### config.mk
export PLATFORM = ihp-sg13g2
export DESIGN_NAME = credit_bid_scheduler
export DESIGN_NICKNAME = d
export VERILOG_FILES = /design/src/rtl/credit_bid_scheduler.sv
export SDC_FILE = /design/constraint.sdc
export NUM_CORES = 1
export LEC_CHECK = 0
export ABC_AREA = 0
export BUFFER_PORTS_ARGS = -buffer_cell sg13g2_buf_2
export CORE_MARGIN = 22
export CORE_UTILIZATION = 64
export CTS_BUF_LIST = sg13g2_buf_16
export CTS_CLUSTER_DIAMETER = 40
export DETAILED_ROUTE_END_ITERATION = 16
export PLACE_DENSITY_LB_ADDON = 0.12
export SLEW_MARGIN = 40
export SYNTH_ARGS = -nofsm -noshare
export SYNTH_HDL_FRONTEND = slang
export SYNTH_SLANG_ARGS = --single-unit
### constraint.sdc
create_clock -name clk -period 10.8 [get_ports clk]
set_input_delay 1.62 -clock clk [delete_from_list [all_inputs] [get_ports clk]]
set_output_delay 1.62 -clock clk [all_outputs]
set_load 0.005 [all_outputs]
### src/rtl/credit_bid_scheduler.sv
// -----------------------------------------------------------------------------
// credit_bid_scheduler
//
// Registered N_MST-master bus scheduler. Each requesting master posts a 4-bit
// bid; the highest bid the master can afford from its credit balance wins the
// bus. Equal bids are resolved round-robin starting at rr_ptr. The winner keeps
// the bus until it drops req or reaches MAX_HOLD consecutive grant cycles. One
// idle cycle always separates two ownerships. The winning bid is deducted from
// the winner's balance once, on the IDLE->OWN transition. Every REFILL_PERIOD
// cycles all balances are topped up by REFILL_AMT, saturating at BAL_MAX.
//
// Optional feature macro: ARB_STARVE_GUARD_EN
//   When defined, a per-master wait counter forces a master that has waited
//   STARVE_LIMIT cycles (and holds at least one credit) to win the next
//   arbitration. Its deduction is clipped to its balance.
//
// Ports
//   clk        in   1             bus clock, all state on rising edge
//   rst        in   1             synchronous active-high reset
//   req        in   N_MST         per-master request level
//   bid        in   4*N_MST       bid[4i+3:4i] = bid of master i
//   grant      out  N_MST         registered one-hot grant, zero = idle
//   owner      out  log2(N_MST)   index of current owner, valid when busy
//   busy       out  1             high while any grant is asserted
//   balance    out  BAL_W*N_MST   live credit per master, slice i = master i
//   refill_pls out  1             high on the cycle refilled balances appear
// -----------------------------------------------------------------------------
module credit_bid_scheduler #(
    parameter int unsigned N_MST         = 4,
    parameter int unsigned BAL_W         = 10,
    parameter int unsigned BAL_INIT      = 750,
    parameter int unsigned BAL_MAX       = 900,
    parameter int unsigned REFILL_AMT    = 750,
    parameter int unsigned REFILL_PERIOD = 400,
    parameter int unsigned MAX_HOLD      = 16,
    parameter int unsigned STARVE_LIMIT  = 64
) (
    input  logic                     clk,
    input  logic                     rst,
    input  logic [N_MST-1:0]         req,
    input  logic [4*N_MST-1:0]       bid,
    output logic [N_MST-1:0]         grant,
    output logic [$clog2(N_MST)-1:0] owner,
    output logic                     busy,
    output logic [BAL_W*N_MST-1:0]   balance,
    output logic                     refill_pls
);

    localparam int unsigned IW = $clog2(N_MST);
    localparam int unsigned HW = $clog2(MAX_HOLD + 1);
    localparam int unsigned CW = (REFILL_PERIOD > 1) ? $clog2(REFILL_PERIOD) : 1;
    localparam int unsigned XW = BAL_W + 1;

    localparam logic [XW-1:0]    REFILL_X  = XW'(REFILL_AMT);
    localparam logic [XW-1:0]    MAX_X     = XW'(BAL_MAX);
    localparam logic [CW-1:0]    CNT_LAST  = CW'(REFILL_PERIOD - 1);
    localparam logic [HW-1:0]    HOLD_LAST = HW'(MAX_HOLD);
    localparam logic [BAL_W-1:0] BAL_RST   = BAL_W'(BAL_INIT);

    typedef enum logic [1:0] {
        ST_IDLE = 2'b01,
        ST_OWN  = 2'b10
    } state_t;

    state_t           state;
    state_t           state_nx;
    logic [N_MST-1:0] grant_nx;
    logic [IW-1:0]    owner_nx;
    logic [IW-1:0]    rr_ptr;
    logic [IW-1:0]    rr_nx;
    logic [HW-1:0]    hold_cnt;
    logic [HW-1:0]    hold_nx;
    logic [CW-1:0]    refill_cnt;
    logic             refill_now;

    logic [BAL_W-1:0] bal    [N_MST];
    logic [BAL_W-1:0] bal_nx [N_MST];
    logic [3:0]       bid_v  [N_MST];
    logic [N_MST-1:0] elig;

    logic             any_win;
    logic [IW-1:0]    win;
    logic [3:0]       win_bid;
    logic             take;

`ifdef ARB_STARVE_GUARD_EN
    localparam int unsigned  WW       = $clog2(STARVE_LIMIT + 1);
    localparam logic [WW-1:0] WAIT_SAT = WW'(STARVE_LIMIT);

    logic [WW-1:0]    wait_cnt [N_MST];
    logic [N_MST-1:0] starved;
`else
    logic unused_starve_cfg;
    assign unused_starve_cfg = (STARVE_LIMIT == 0);
`endif

    // -------------------------------------------------------------------------
    // Bid extraction, eligibility and output packing
    // -------------------------------------------------------------------------
    always_comb begin
        for (int unsigned i = 0; i < N_MST; i++) begin
            bid_v[i] = bid[4*i +: 4];
        end
    end

    always_comb begin
        for (int unsigned i = 0; i < N_MST; i++) begin
            elig[i] = req[i] && (bid_v[i] != 4'd0) && (bal[i] >= BAL_W'(bid_v[i]));
        end
    end

    always_comb begin
        balance = '0;
        for (int unsigned i = 0; i < N_MST; i++) begin
            balance[i*BAL_W +: BAL_W] = bal[i];
        end
    end

    assign busy       = |grant;
    assign refill_now = (refill_cnt == CNT_LAST);

`ifdef ARB_STARVE_GUARD_EN
    always_comb begin
        for (int unsigned i = 0; i < N_MST; i++) begin
            starved[i] = req[i] && (wait_cnt[i] >= WAIT_SAT) && (bal[i] != '0);
        end
    end
`endif

    // -------------------------------------------------------------------------
    // Winner selection. Scanning upward from rr_ptr and replacing only on a
    // strictly higher bid leaves ties with the first index in round-robin order.
    // -------------------------------------------------------------------------
    always_comb begin
        int unsigned j;
`ifdef ARB_STARVE_GUARD_EN
        logic        st_found;
        st_found = 1'b0;
`endif
        j       = 0;
        any_win = 1'b0;
        win     = '0;
        win_bid = '0;
        for (int unsigned k = 0; k < N_MST; k++) begin
            j = 32'(rr_ptr) + k;
            if (j >= N_MST) begin
                j = j - N_MST;
            end
            if (elig[j] && (!any_win || (bid_v[j] > win_bid))) begin
                any_win = 1'b1;
                win     = IW'(j);
                win_bid = bid_v[j];
            end
        end
`ifdef ARB_STARVE_GUARD_EN
        // A starved master overrides the bid winner; all starved masters carry
        // the same effective bid, so the first one in round-robin order wins.
        for (int unsigned k = 0; k < N_MST; k++) begin
            j = 32'(rr_ptr) + k;
            if (j >= N_MST) begin
                j = j - N_MST;
            end
            if (starved[j] && !st_found) begin
                st_found = 1'b1;
                win      = IW'(j);
                win_bid  = bid_v[j];
            end
        end
        any_win = any_win | st_found;
`endif
    end

    // -------------------------------------------------------------------------
    // FSM next state and registered grant/owner/hold/rr
    // -------------------------------------------------------------------------
    always_comb begin
        state_nx = state;
        grant_nx = grant;
        owner_nx = owner;
        hold_nx  = hold_cnt;
        rr_nx    = rr_ptr;
        take     = 1'b0;
        unique case (state)
            ST_IDLE: begin
                grant_nx = '0;
                if (any_win) begin
                    take           = 1'b1;
                    state_nx       = ST_OWN;
                    grant_nx[win]  = 1'b1;
                    owner_nx       = win;
                    hold_nx        = HW'(1);
                end
            end
            ST_OWN: begin
                if (req[owner] && (hold_cnt < HOLD_LAST)) begin
                    hold_nx = hold_cnt + HW'(1);
                end else begin
                    state_nx = ST_IDLE;
                    grant_nx = '0;
                    hold_nx  = '0;
                    rr_nx    = (owner == IW'(N_MST - 1)) ? '0 : owner + IW'(1);
                end
            end
            default: begin
                state_nx = ST_IDLE;
                grant_nx = '0;
                hold_nx  = '0;
            end
        endcase
    end

    // -------------------------------------------------------------------------
    // Balance update: refill (saturating) first, then deduct the winning bid.
    // Eligibility was judged on the pre-refill balance, and refill never
    // lowers a balance, so the subtraction cannot wrap.
    // -------------------------------------------------------------------------
    always_comb begin
        logic [XW-1:0] sum_x;
        logic [XW-1:0] base_x;
        logic [XW-1:0] ded_x;
        for (int unsigned i = 0; i < N_MST; i++) begin
            sum_x  = {1'b0, bal[i]} + REFILL_X;
            base_x = {1'b0, bal[i]};
            if (refill_now) begin
                base_x = (sum_x > MAX_X) ? MAX_X : sum_x;
            end
            ded_x = '0;
            if (take && (win == IW'(i))) begin
                ded_x = XW'(win_bid);
`ifdef ARB_STARVE_GUARD_EN
                if (ded_x > base_x) begin
                    ded_x = base_x;
                end
`endif
            end
            bal_nx[i] = BAL_W'(base_x - ded_x);
        end
    end

    // -------------------------------------------------------------------------
    // State registers
    // -------------------------------------------------------------------------
    always_ff @(posedge clk) begin
        if (rst) begin
            state <= ST_IDLE;
        end else begin
            state <= state_nx;
        end
    end

    always_ff @(posedge clk) begin
        if (rst) begin
            grant      <= '0;
            owner      <= '0;
            hold_cnt   <= '0;
            rr_ptr     <= '0;
            refill_cnt <= '0;
            refill_pls <= 1'b0;
            for (int unsigned i = 0; i < N_MST; i++) begin
                bal[i] <= BAL_RST;
            end
        end else begin
            grant      <= grant_nx;
            owner      <= owner_nx;
            hold_cnt   <= hold_nx;
            rr_ptr     <= rr_nx;
            refill_cnt <= refill_now ? '0 : refill_cnt + CW'(1);
            refill_pls <= refill_now;
            for (int unsigned i = 0; i < N_MST; i++) begin
                bal[i] <= bal_nx[i];
            end
        end
    end

`ifdef ARB_STARVE_GUARD_EN
    // Wait counter saturates at the limit; it only counts cycles spent
    // requesting without holding the grant.
    always_ff @(posedge clk) begin
        if (rst) begin
            for (int unsigned i = 0; i < N_MST; i++) begin
                wait_cnt[i] <= '0;
            end
        end else begin
            for (int unsigned i = 0; i < N_MST; i++) begin
                if (!req[i] || grant[i]) begin
                    wait_cnt[i] <= '0;
                end else if (wait_cnt[i] < WAIT_SAT) begin
                    wait_cnt[i] <= wait_cnt[i] + WW'(1);
                end
            end
        end
    end
`endif

`ifndef SYNTHESIS
    always_ff @(posedge clk) begin
        if (!rst) begin
            assert ($onehot0(grant)) else $error("grant is not one-hot or zero");
        end
    end
`endif

endmodule

==> out/results.ini, run 1 <==
[pwr]
switchingPower_uw=387
comb_power_share_pct=37.5
p_seq_share_pct=34.3
internal-power_uw=763
ir_worst_vdd_uv=1790
power_density_nw_per_um2=81.5
clkPwrFrac_pct=28.2
leakage_uw=0.417
power_switching_share_pct=33.6
power.total_uw=1150

[sta]
fmax_mhz=170
hold_viol_final=0
period_share_pct=54.4
setup_violations=0
rsz0062_at_grt=false
drv_fanout=1
period_needed_ps=5880
hold_ws_ps=309
skew_ps=13.9
fin_setup_tns_ps=0
slew_violations=0
relSlewSlack_pct=81.3
worst_slew_pin_slew_ps=468

[yosys]
ys.flop_type=dfrbpq_1
syn-cell-area_sq_um=12700
syn_avg_cell_area_sq_um=12.6
synthCells=1014
yosys_warnings=1
yosysSeqAreaShare_pct=25.0
ys_ff_latch=65
synth.distinct_cells=38

[drt]
drt_iter0_drc=560
num_vias=7574
drc=0
viasPerCell=6.65
metal4_length_mm=2.08
route.metal3.wl_mm=12.2
routed_wl_mm=28.4
ant_nets=0
first_pass_iters=5
top_layer_used=Metal5
wl_metal2_mm=14.1
avgRoutedWirePerCell_um=24.9

[clock_network]
root_buffer=buf_16
cts_tree=built
clock-sinks=65
cts_buffer_depth=2
post_cts_resized=0
post-cts-setup-buffers=0
cts.htree.levels=4
cts_hold_buf=0
clkTransAtPathRegs_ps=20
clock_latency_ps=220
cts_buffers=17

[floorplan]
n_tap_cell=0
core-area_sq_um=19700
fp-row-count=37
io_pins=70
die_area_sq_um=34300
die_x_um=185
die_y_um=185
start_util_pct=64.8

[setup_path]
worst-path-max-fanout=8
slowest_stage=a221oi_1
critical_path.max_stage_delay_ps=390
critPathMostFrequentCell=a221oi_1
critPathLaunch=bid[8]
r2r-end=bal[0][6]
reg2reg_setup_slack_ps=5890
critPathCapture=bal[0][6]
ff2ff_path_depth=21
r2r_start=rr_ptr[1]
cp-start-kind=input port
critPathRequiredTime_ps=10880
end_kind=flop
critPathKind=input port to flop
crit_arrival_ps=5960
path_cells=buf_2 > nor2b_1 > a221oi_1 > a221oi_1 > or2_1 > buf_1 > mux2_1 > a221oi_1 > a221oi_1 > nand2_1 > and2_1 > buf_1 > a221oi_1 > nand2_2 > o21ai_1 > nand2_1 > a221oi_1 > nand3_1 > o21ai_1 > a21oi_1 > mux2_1 > nand3_1

[run]
maxCapViolations=0

[layout]
antenna_cells=0
most-common-layout-cells=100 x nor2_1, 98 x nand2_1, 95 x o21ai_1
drive_above_1_share_pct=8.96
nFillCells=1014
fin_area_sq_um=14100
final_cells=1139
area_growth_pct=10.7
final_nets=1148
layout_commonest_cell=nor2_1

[global_routing]
grt_overflow_total=0
grt_max_degree=17
antenna_found_initial=0
grt_pass1_vias=7015
grt_pass1_wl_mm=44.2
track_usage_pct=11.0

[placed_design]
placedCellCount=1107
place_area_sq_um=13300
gp_congestion=0.544
dp_hpwl_mm=22.9
portBuffers=69

[status]
status=complete, but fails checks
violations=max-fanout violations

[hold_path]
hp-class=flop to flop

[routing by layer]
| layer | track usage [%] | up-vias |
|---|---|---|
| Metal1 | - | 3751 |
| Metal2 | 28.6 | 3469 |
| Metal3 | 16.6 | 345 |
| Metal4 | 0.333 | 9 |
| Metal5 | 0 | - |
[layout make-up]
type	count	area (sq um)	area share [%]
tie	65	472	3.34
timing repair buffer	122	1010	7.16
clock inverter	15	81.6	0.579
clock buffer	17	771	5.47
inverter	57	325	2.30
multi-input combinational	798	8260	58.6
sequential	65	3180	22.6
[power groups by stage]
stage | sequential (uW) | clock, uW | combinational (uW)
floorplan | 377 | 0 | 357
global placement | 396 | 0 | 418
detailed placement | 396 | 0 | 422
CTS | 394 | 328 | 425
global route | 398 | 339 | 471
finish | 394 | 324 | 431
[kinds of logic after synthesis]
| family | Yosys count | synth area share [%] |
|---|---|---|
| muxes | 38 | 6.82 |
| xor gates and xnor gates | 48 | 5.47 |
| AOI/OAI and AO/OA | 267 | 21.8 |
| DFF | 65 | 25.0 |
| other | 1 | 0.0569 |
| buffers and inverters | 150 | 10.1 |
| and+or+nand+nor | 445 | 30.8 |
[worst max-delay path, delay by kind of cell]
family,cells,cell delay [ps]
AND/OR/NAND/NOR,8,1430
AO/OA/AOI/OAI,9,2180
buffers and inverters,3,370
multiplexers,2,350
[registers in the layout (all words and copies together) (netlist names)]
| register | cells |
|---|---|
| grant | 4 |
| owner | 2 |
| state | 2 |
| rr_ptr | 2 |
| refill_cnt | 9 |
| bal | 40 |
| hold_cnt | 5 |
| refill_pls | 1 |
[Yosys cell counts (12+ instances only)]
cell      number  area share, %
a221oi_1      37            4.2
o21ai_1       95            6.8
and2_1        16            1.1
a21oi_1       78            5.6
mux2_1        29            4.1
buf_1         41            2.3
nand3_1       42            3.0
inv_1         55            2.3
a22oi_1       32            2.7
xnor2_1       40            4.6
nor3_1        28            2.0
nor4_1        12            1.0
buf_2         27            1.9
nand2_1       98            5.6
dfrbpq_1      65             25
nor2b_1       40            2.8
a21o_1        24            2.4
nor2_1       100            5.7
nand2b_1      41            2.9
buf_4         18            2.0
or2_1         17            1.2
[stage by stage]
step / util [%] / setup slack (ps)
2_1_floorplan: - / 5870
3_3_place_gp: 67.4 / 5030
3_5_place_dp: 67.4 / 4900
4_1_cts: 71.7 / 5090
5_1_grt: 71.7 / 4620
6_report: 71.7 / 4920
[worst min path at each step]
stage,startpoint,end,slack [ps],cells past startpoint
2_1_floorplan,refill_cnt[0],refill_cnt[0],270,1
4_1_cts,hold_cnt[4],hold_cnt[4],310,2
6_report,refill_cnt[0],refill_cnt[0],310,1
3_5_place_dp,hold_cnt[4],hold_cnt[4],300,2
5_1_grt,refill_cnt[0],refill_cnt[0],320,1
3_3_place_gp,refill_cnt[0],refill_cnt[0],290,1
(Power assumes the default switching activity.)
==> run 2, diff against run 1 <==
--- a/config.mk
+++ b/config.mk
@@ -8,7 +8,7 @@
 export ABC_AREA = 0
 export BUFFER_PORTS_ARGS = -buffer_cell sg13g2_buf_2
 export CORE_MARGIN = 22
-export CORE_UTILIZATION = 64
+export CORE_UTILIZATION = 56
 export CTS_BUF_LIST = sg13g2_buf_16
 export CTS_CLUSTER_DIAMETER = 40
 export DETAILED_ROUTE_END_ITERATION = 16
==> constraint.sdc (replaced) <==
create_clock -name clk -period 4.89 [get_ports clk]
set_input_delay 0.7335 -clock clk [delete_from_list [all_inputs] [get_ports clk]]
set_output_delay 0.7335 -clock clk [all_outputs]
set_load 0.005 [all_outputs]
==> out/results.ini, run 2 (synthesized netlist as in run 1, its figures left out) <==
[status]
status=complete, but fails checks  ; unchanged
violations=max-fanout violations  ; unchanged

[drt]
viasPerCell=6.55  ; was 6.65
drt_iter0_drc=551  ; was 560
drc=0  ; unchanged
num_vias=7530  ; was 7574
first_pass_iters=5  ; unchanged
routed_wl_mm=29.1  ; was 28.4 mm
ant_nets=0  ; unchanged
avgRoutedWirePerCell_um=25.3  ; was 24.9 um

[setup_path]
reg2reg_setup_slack_ps=460  ; was 5890 ps
crit_arrival_ps=4700  ; was 5960 ps
end_kind=flop  ; unchanged
r2r_start=bal[3][8]  ; was rr_ptr[1]
ff2ff_path_depth=19  ; was 21
cp-start-kind=input port  ; unchanged
r2r-end=bal[3][8]  ; was bal[0][6]
critPathKind=input port to flop  ; unchanged
worst-path-max-fanout=6  ; was 8
critPathRequiredTime_ps=4970  ; was 10880 ps

[hold_path]
holdPathEnd=hold_cnt[4]  ; was refill_cnt[0]
worstHoldStart=hold_cnt[4]  ; was refill_cnt[0]
hold_depth=2  ; was 1
hp-class=flop to flop  ; unchanged

[floorplan]
io_pins=70  ; unchanged
n_tap_cell=0  ; unchanged
start_util_pct=57.4  ; was 64.8%
die_y_um=195  ; was 185 um
die_area_sq_um=38000  ; was 34300 sq um
die_x_um=195  ; was 185 um
core-area_sq_um=22200  ; was 19700 sq um
fp-row-count=39  ; was 37

[placed_design]
portBuffers=69  ; unchanged
dp_hpwl_mm=23.3  ; was 22.9 mm
gp_congestion=0.575  ; was 0.544
place_area_sq_um=13300  ; about the same

[clock_network]
post-cts-setup-buffers=0  ; unchanged
post_cts_resized=0  ; unchanged
cts_buffer_depth=2  ; unchanged
cts_buffers=17  ; unchanged
clkTransAtPathRegs_ps=20  ; about the same
cts.htree.levels=4  ; unchanged
cts_tree=built  ; unchanged
root_buffer=buf_16  ; unchanged
clock-sinks=65  ; unchanged
clock_latency_ps=220  ; about the same
cts_hold_buf=0  ; unchanged

[sta]
slew_violations=0  ; unchanged
period_needed_ps=4620
fmax_mhz=216
hold_viol_final=0  ; unchanged
period_share_pct=94.6
rsz0062_at_grt=false  ; unchanged
relSlewSlack_pct=83.0  ; was 81.3%
drv_fanout=1  ; unchanged
skew_ps=9.48  ; was 13.9 ps
setup_violations=0  ; unchanged
worst_slew_pin_slew_ps=427  ; was 468 ps
fin_setup_tns_ps=0  ; unchanged

[global_routing]
grt_pass1_wl_mm=45.2  ; was 44.2 mm
grt_max_degree=17  ; unchanged
antenna_found_initial=0  ; unchanged
grt_pass1_vias=7162  ; was 7015
grt_overflow_total=0  ; unchanged
track_usage_pct=9.99  ; was 11.0%

[layout]
most-common-layout-cells=100 x nor2_1, 98 x nand2_1, 95 x o21ai_1  ; unchanged
antenna_cells=0  ; unchanged
layout_commonest_cell=nor2_1  ; unchanged
drive_above_1_share_pct=8.96  ; about the same
regMostFlops=bal  ; unchanged
area_growth_pct=11.3  ; was 10.7%
fin_area_sq_um=14200  ; was 14100 sq um
reg_top3=bal (40), refill_cnt (9), hold_cnt (5)  ; unchanged
final_nets=1159  ; was 1148
largest_reg_flops=40  ; unchanged
utilization_pct=63.9  ; was 71.7%
nFillCells=1253  ; was 1014

[pwr]
leakage_uw=0.562  ; was 0.417 uW
ir_worst_vdd_uv=3370  ; was 1790 uV
power_density_nw_per_um2=181  ; was 81.5 nW/um^2

[run]
maxCapViolations=0  ; unchanged

run 2: how the worst max path moves through the flow:
stage	start	end	slack, ps	depth (start not counted)
final	bid[8]	bal[3][8]	270	21
after global routing	bid[6]	bal[3][8]	50	20
after CTS	bid[6]	bal[3][8]	390	20
after detailed placement	bid[6]	bal[3][8]	170	20
after global placement	bid[8]	bal[3][8]	250	21
after floorplan	bid[13]	bal[3][8]	850	25
run 2: cell type report:
cell class,count,area (sq um),area share (%)
Inverter,57,325,2.29
Clock inverter,15,81.6,0.575
Clock buffer,17,771,5.43
Tie cell,65,472,3.32
Timing Repair Buffer,133,1090,7.70
Sequential cell,65,3180,22.4
Multi-Input combinational cell,798,8260,58.2
run 2: worst max-delay path, stage by stage:
cell and delay, ps:
buf_2 90, nor2b_1 140, a221oi_1 90, a221oi_1 280, or2_1 220, buf_1 130
a221oi_1 140, a21o_1 150, a221oi_1 350, a221oi_1 190, a221oi_1 290, nor2_1 150
o21ai_1 260, o21ai_1 220, a221oi_1 210, or3_1 200, o21ai_1 120, a21o_1 210
nand3b_1 250, mux2_1 190, a221oi_1 110
run 2: per-layer routing:
metal | global-route usage [%] | vias to the layer above | wire, um
Metal4 | 0.430 | 10 | 1640
Metal3 | 15.8 | 283 | 12800
Metal5 | 0 | - | 52
Metal1 | - | 3765 | -
Metal2 | 24.8 | 3472 | 14600
run 2: where the power goes:
group | internal [uW] | total, uW | switching (uW)
registers | 795 | 866 | 71.1
logic | 390 | 977 | 586
clock network | 510 | 722 | 212
total | 1690 | 2560 | 869
run 2: per-stage QoR:
stage,hold slack [ps],setup WS [ps],power [uW],instances
global placement,295,253,1820,1118
detailed placement,300,167,1820,1118
global route,337,45.1,2700,1150
CTS,308,390,2560,1150
finish,306,266,2560,1150
floorplan,270,846,1620,1078
==> run 3, diff against run 2 <==
--- a/config.mk
+++ b/config.mk
@@ -8,7 +8,7 @@
 export ABC_AREA = 0
 export BUFFER_PORTS_ARGS = -buffer_cell sg13g2_buf_2
 export CORE_MARGIN = 22
-export CORE_UTILIZATION = 56
+export CORE_UTILIZATION = 64
 export CTS_BUF_LIST = sg13g2_buf_16
 export CTS_CLUSTER_DIAMETER = 40
 export DETAILED_ROUTE_END_ITERATION = 16
==> constraint.sdc (replaced) <==
create_clock -name clk -period 5.7 [get_ports clk]
set_input_delay 0.855 -clock clk [delete_from_list [all_inputs] [get_ports clk]]
set_output_delay 0.855 -clock clk [all_outputs]
set_load 0.005 [all_outputs]
==> out/results.ini, run 3 (synthesized netlist as in run 1, its figures left out) <==
[floorplan]
die_y_um=185  ; was 195 um
start_util_pct=64.8  ; was 57.4%
die_area_sq_um=34300  ; was 38000 sq um
io_pins=70  ; unchanged
n_tap_cell=0  ; unchanged
die_x_um=185  ; was 195 um
fp-row-count=37  ; was 39
core-area_sq_um=19700  ; was 22200 sq um

[pwr]
power_switching_share_pct=33.9  ; about the same
switchingPower_uw=742  ; was 869 uW
p_seq_share_pct=34.1  ; was 33.8%
power_density_nw_per_um2=155  ; was 181 nW/um^2
comb_power_share_pct=37.8  ; was 38.1%
ir_worst_vdd_uv=2710  ; was 3370 uV
clkPwrFrac_pct=28.1  ; about the same
leakage_uw=0.411  ; was 0.562 uW
internal-power_uw=1450  ; was 1690 uW

[layout]
largest_reg_flops=40  ; unchanged
utilization_pct=71.8  ; was 63.9%
most-common-layout-cells=100 x nor2_1, 98 x nand2_1, 95 x o21ai_1  ; unchanged
reg_top3=bal (40), refill_cnt (9), hold_cnt (5)  ; unchanged
final_nets=1150  ; was 1159
layout_commonest_cell=nor2_1  ; unchanged
drive_above_1_share_pct=8.94  ; was 8.96%
regMostFlops=bal  ; unchanged
area_growth_pct=10.8  ; was 11.3%
antenna_cells=0  ; unchanged
nFillCells=1026  ; was 1253

[status]
violations=max-fanout violations  ; unchanged
status=complete, but fails checks  ; unchanged

[sta]
fin_setup_tns_ps=0  ; unchanged
rsz0062_at_grt=false  ; unchanged
relSlewSlack_pct=81.3  ; was 83.0%
hold_viol_final=0  ; unchanged
slew_violations=0  ; unchanged
period_needed_ps=5060
setup_ws_ps=644  ; was 266 ps
fmax_mhz=198
setup_violations=0  ; unchanged
drv_fanout=1  ; unchanged
worst_slew_pin_slew_ps=468  ; was 427 ps
period_share_pct=88.7
hold_ws_ps=299  ; was 306 ps
skew_ps=14.3  ; was 9.48 ps

[setup_path]
reg2reg_setup_slack_ps=950  ; was 460 ps
critPathLaunch=bid[8]  ; unchanged
end_kind=flop  ; unchanged
path_cells=buf_2 > nor2b_1 > a221oi_1 > a221oi_1 > or2_1 > buf_1 > mux2_1 > a221oi_1 > a221oi_1 > nand2_1 > and2_1 > buf_1 > a221oi_1 > nand2_2 > o21ai_1 > nand2_1 > a221oi_1 > nand3_1 > o21ai_1 > a21oi_1 > mux2_1 > nand3_1  ; was buf_2 > nor2b_1 > a221oi_1 > a221oi_1 > or2_1 > buf_1 > a221oi_1 > a21o_1 > a221oi_1 > a221oi_1 > a221oi_1 > nor2_1 > o21ai_1 > o21ai_1 > a221oi_1 > or3_1 > o21ai_1 > a21o_1 > nand3b_1 > mux2_1 > a221oi_1
critPathMostFrequentCell=a221oi_1  ; unchanged
cp-start-kind=input port  ; unchanged
r2r_start=rr_ptr[1]  ; was bal[3][8]
crit_arrival_ps=5130  ; was 4700 ps
critical_path.max_stage_delay_ps=390  ; was 350 ps
slowest_stage=a221oi_1  ; unchanged
critPathKind=input port to flop  ; unchanged
worst-path-max-fanout=8  ; was 6
critPathRequiredTime_ps=5780  ; was 4970 ps

[clock_network]
cts_buffers=17  ; unchanged
clock_latency_ps=220  ; about the same
clock-sinks=65  ; unchanged
post-cts-setup-buffers=0  ; unchanged
post_cts_resized=0  ; unchanged
cts_tree=built  ; unchanged
cts.htree.levels=4  ; unchanged
cts_hold_buf=0  ; unchanged
cts_buffer_depth=2  ; unchanged
clkTransAtPathRegs_ps=20  ; about the same
root_buffer=buf_16  ; unchanged

[drt]
routed_wl_mm=28.8  ; was 29.1 mm
drt_iter0_drc=500  ; was 551
num_vias=7554  ; was 7530
wl_metal2_mm=14.5  ; was 14.6 mm
ant_nets=0  ; unchanged
drc=0  ; unchanged
route.metal3.wl_mm=12.3  ; was 12.8 mm
metal4_length_mm=1.84  ; was 1.64 mm
avgRoutedWirePerCell_um=25.3  ; about the same
viasPerCell=6.62  ; was 6.55
first_pass_iters=5  ; unchanged

[global_routing]
grt_max_degree=17  ; unchanged
antenna_found_initial=0  ; unchanged
grt_pass1_wl_mm=45.3  ; was 45.2 mm
grt_overflow_total=0  ; unchanged
track_usage_pct=11.3  ; was 9.99%
grt_pass1_vias=7148  ; was 7162

[placed_design]
gp_congestion=0.532  ; was 0.575
pre_cts_ws_ps=556  ; was 167 ps
dp_hpwl_mm=23.0  ; was 23.3 mm
portBuffers=69  ; unchanged

[hold_path]
hp-class=flop to flop  ; unchanged
worstHoldStart=refill_cnt[0]  ; was hold_cnt[4]

[run]
maxCapViolations=0  ; unchanged

## run 3: through the flow
stage / cells / total power [uW] / instance area, sq um
after floorplan: 1078 / 1390 / 13200
after global placement: 1109 / 1540 / 13300
after detailed placement: 1109 / 1550 / 13300
after CTS: 1141 / 2180 / 14100
after global routing: 1141 / 2300 / 14100
final: 1141 / 2190 / 14100
## run 3: layer usage
| metal | GRT usage [%] | up-vias | share of wire, % |
|---|---|---|---|
| Metal3 | 17.1 | 358 | 43 |
| Metal1 | - | 3759 | - |
| Metal5 | 0.114 | - | 0.32 |
| Metal4 | 0.413 | 8 | 6.4 |
| Metal2 | 29.2 | 3429 | 50 |
## run 3: critical path: cells and delay by family
family / cells / cell delay (ps)
AO/OA/AOI/OAI: 9 / 2150
AND/OR/NAND/NOR: 8 / 1410
buffers and inverters: 3 / 370
multiplexers: 2 / 350
## run 3: final cells by class
class / count / area, sq um / area share (%)
inverter: 57 / 325 / 2.30
timing repair buffer: 124 / 1030 / 7.26
clock buffer: 17 / 771 / 5.46
sequential: 65 / 3180 / 22.5
tie: 65 / 472 / 3.34
multi-input combinational: 798 / 8260 / 58.5
clock inverter: 15 / 81.6 / 0.578
## run 3: final timing paths
kind,endpoint,depth (start not counted)
setup / recovery,bal[0][6],22
setup reg to reg,bal[0][6],21
hold reg to reg,refill_cnt[0],1
hold / removal,refill_cnt[0],1
## run 3: power by group through the flow
| stage | registers [uW] | logic (uW) | clock network [uW] |
|---|---|---|---|
| 6_report | 746 | 827 | 615 |
| 5_1_grt | 754 | 903 | 640 |
| 4_1_cts | 745 | 811 | 622 |
| 3_5_place_dp | 750 | 804 | 0 |
| 3_3_place_gp | 749 | 794 | 0 |
| 2_1_floorplan | 715 | 677 | 0 |
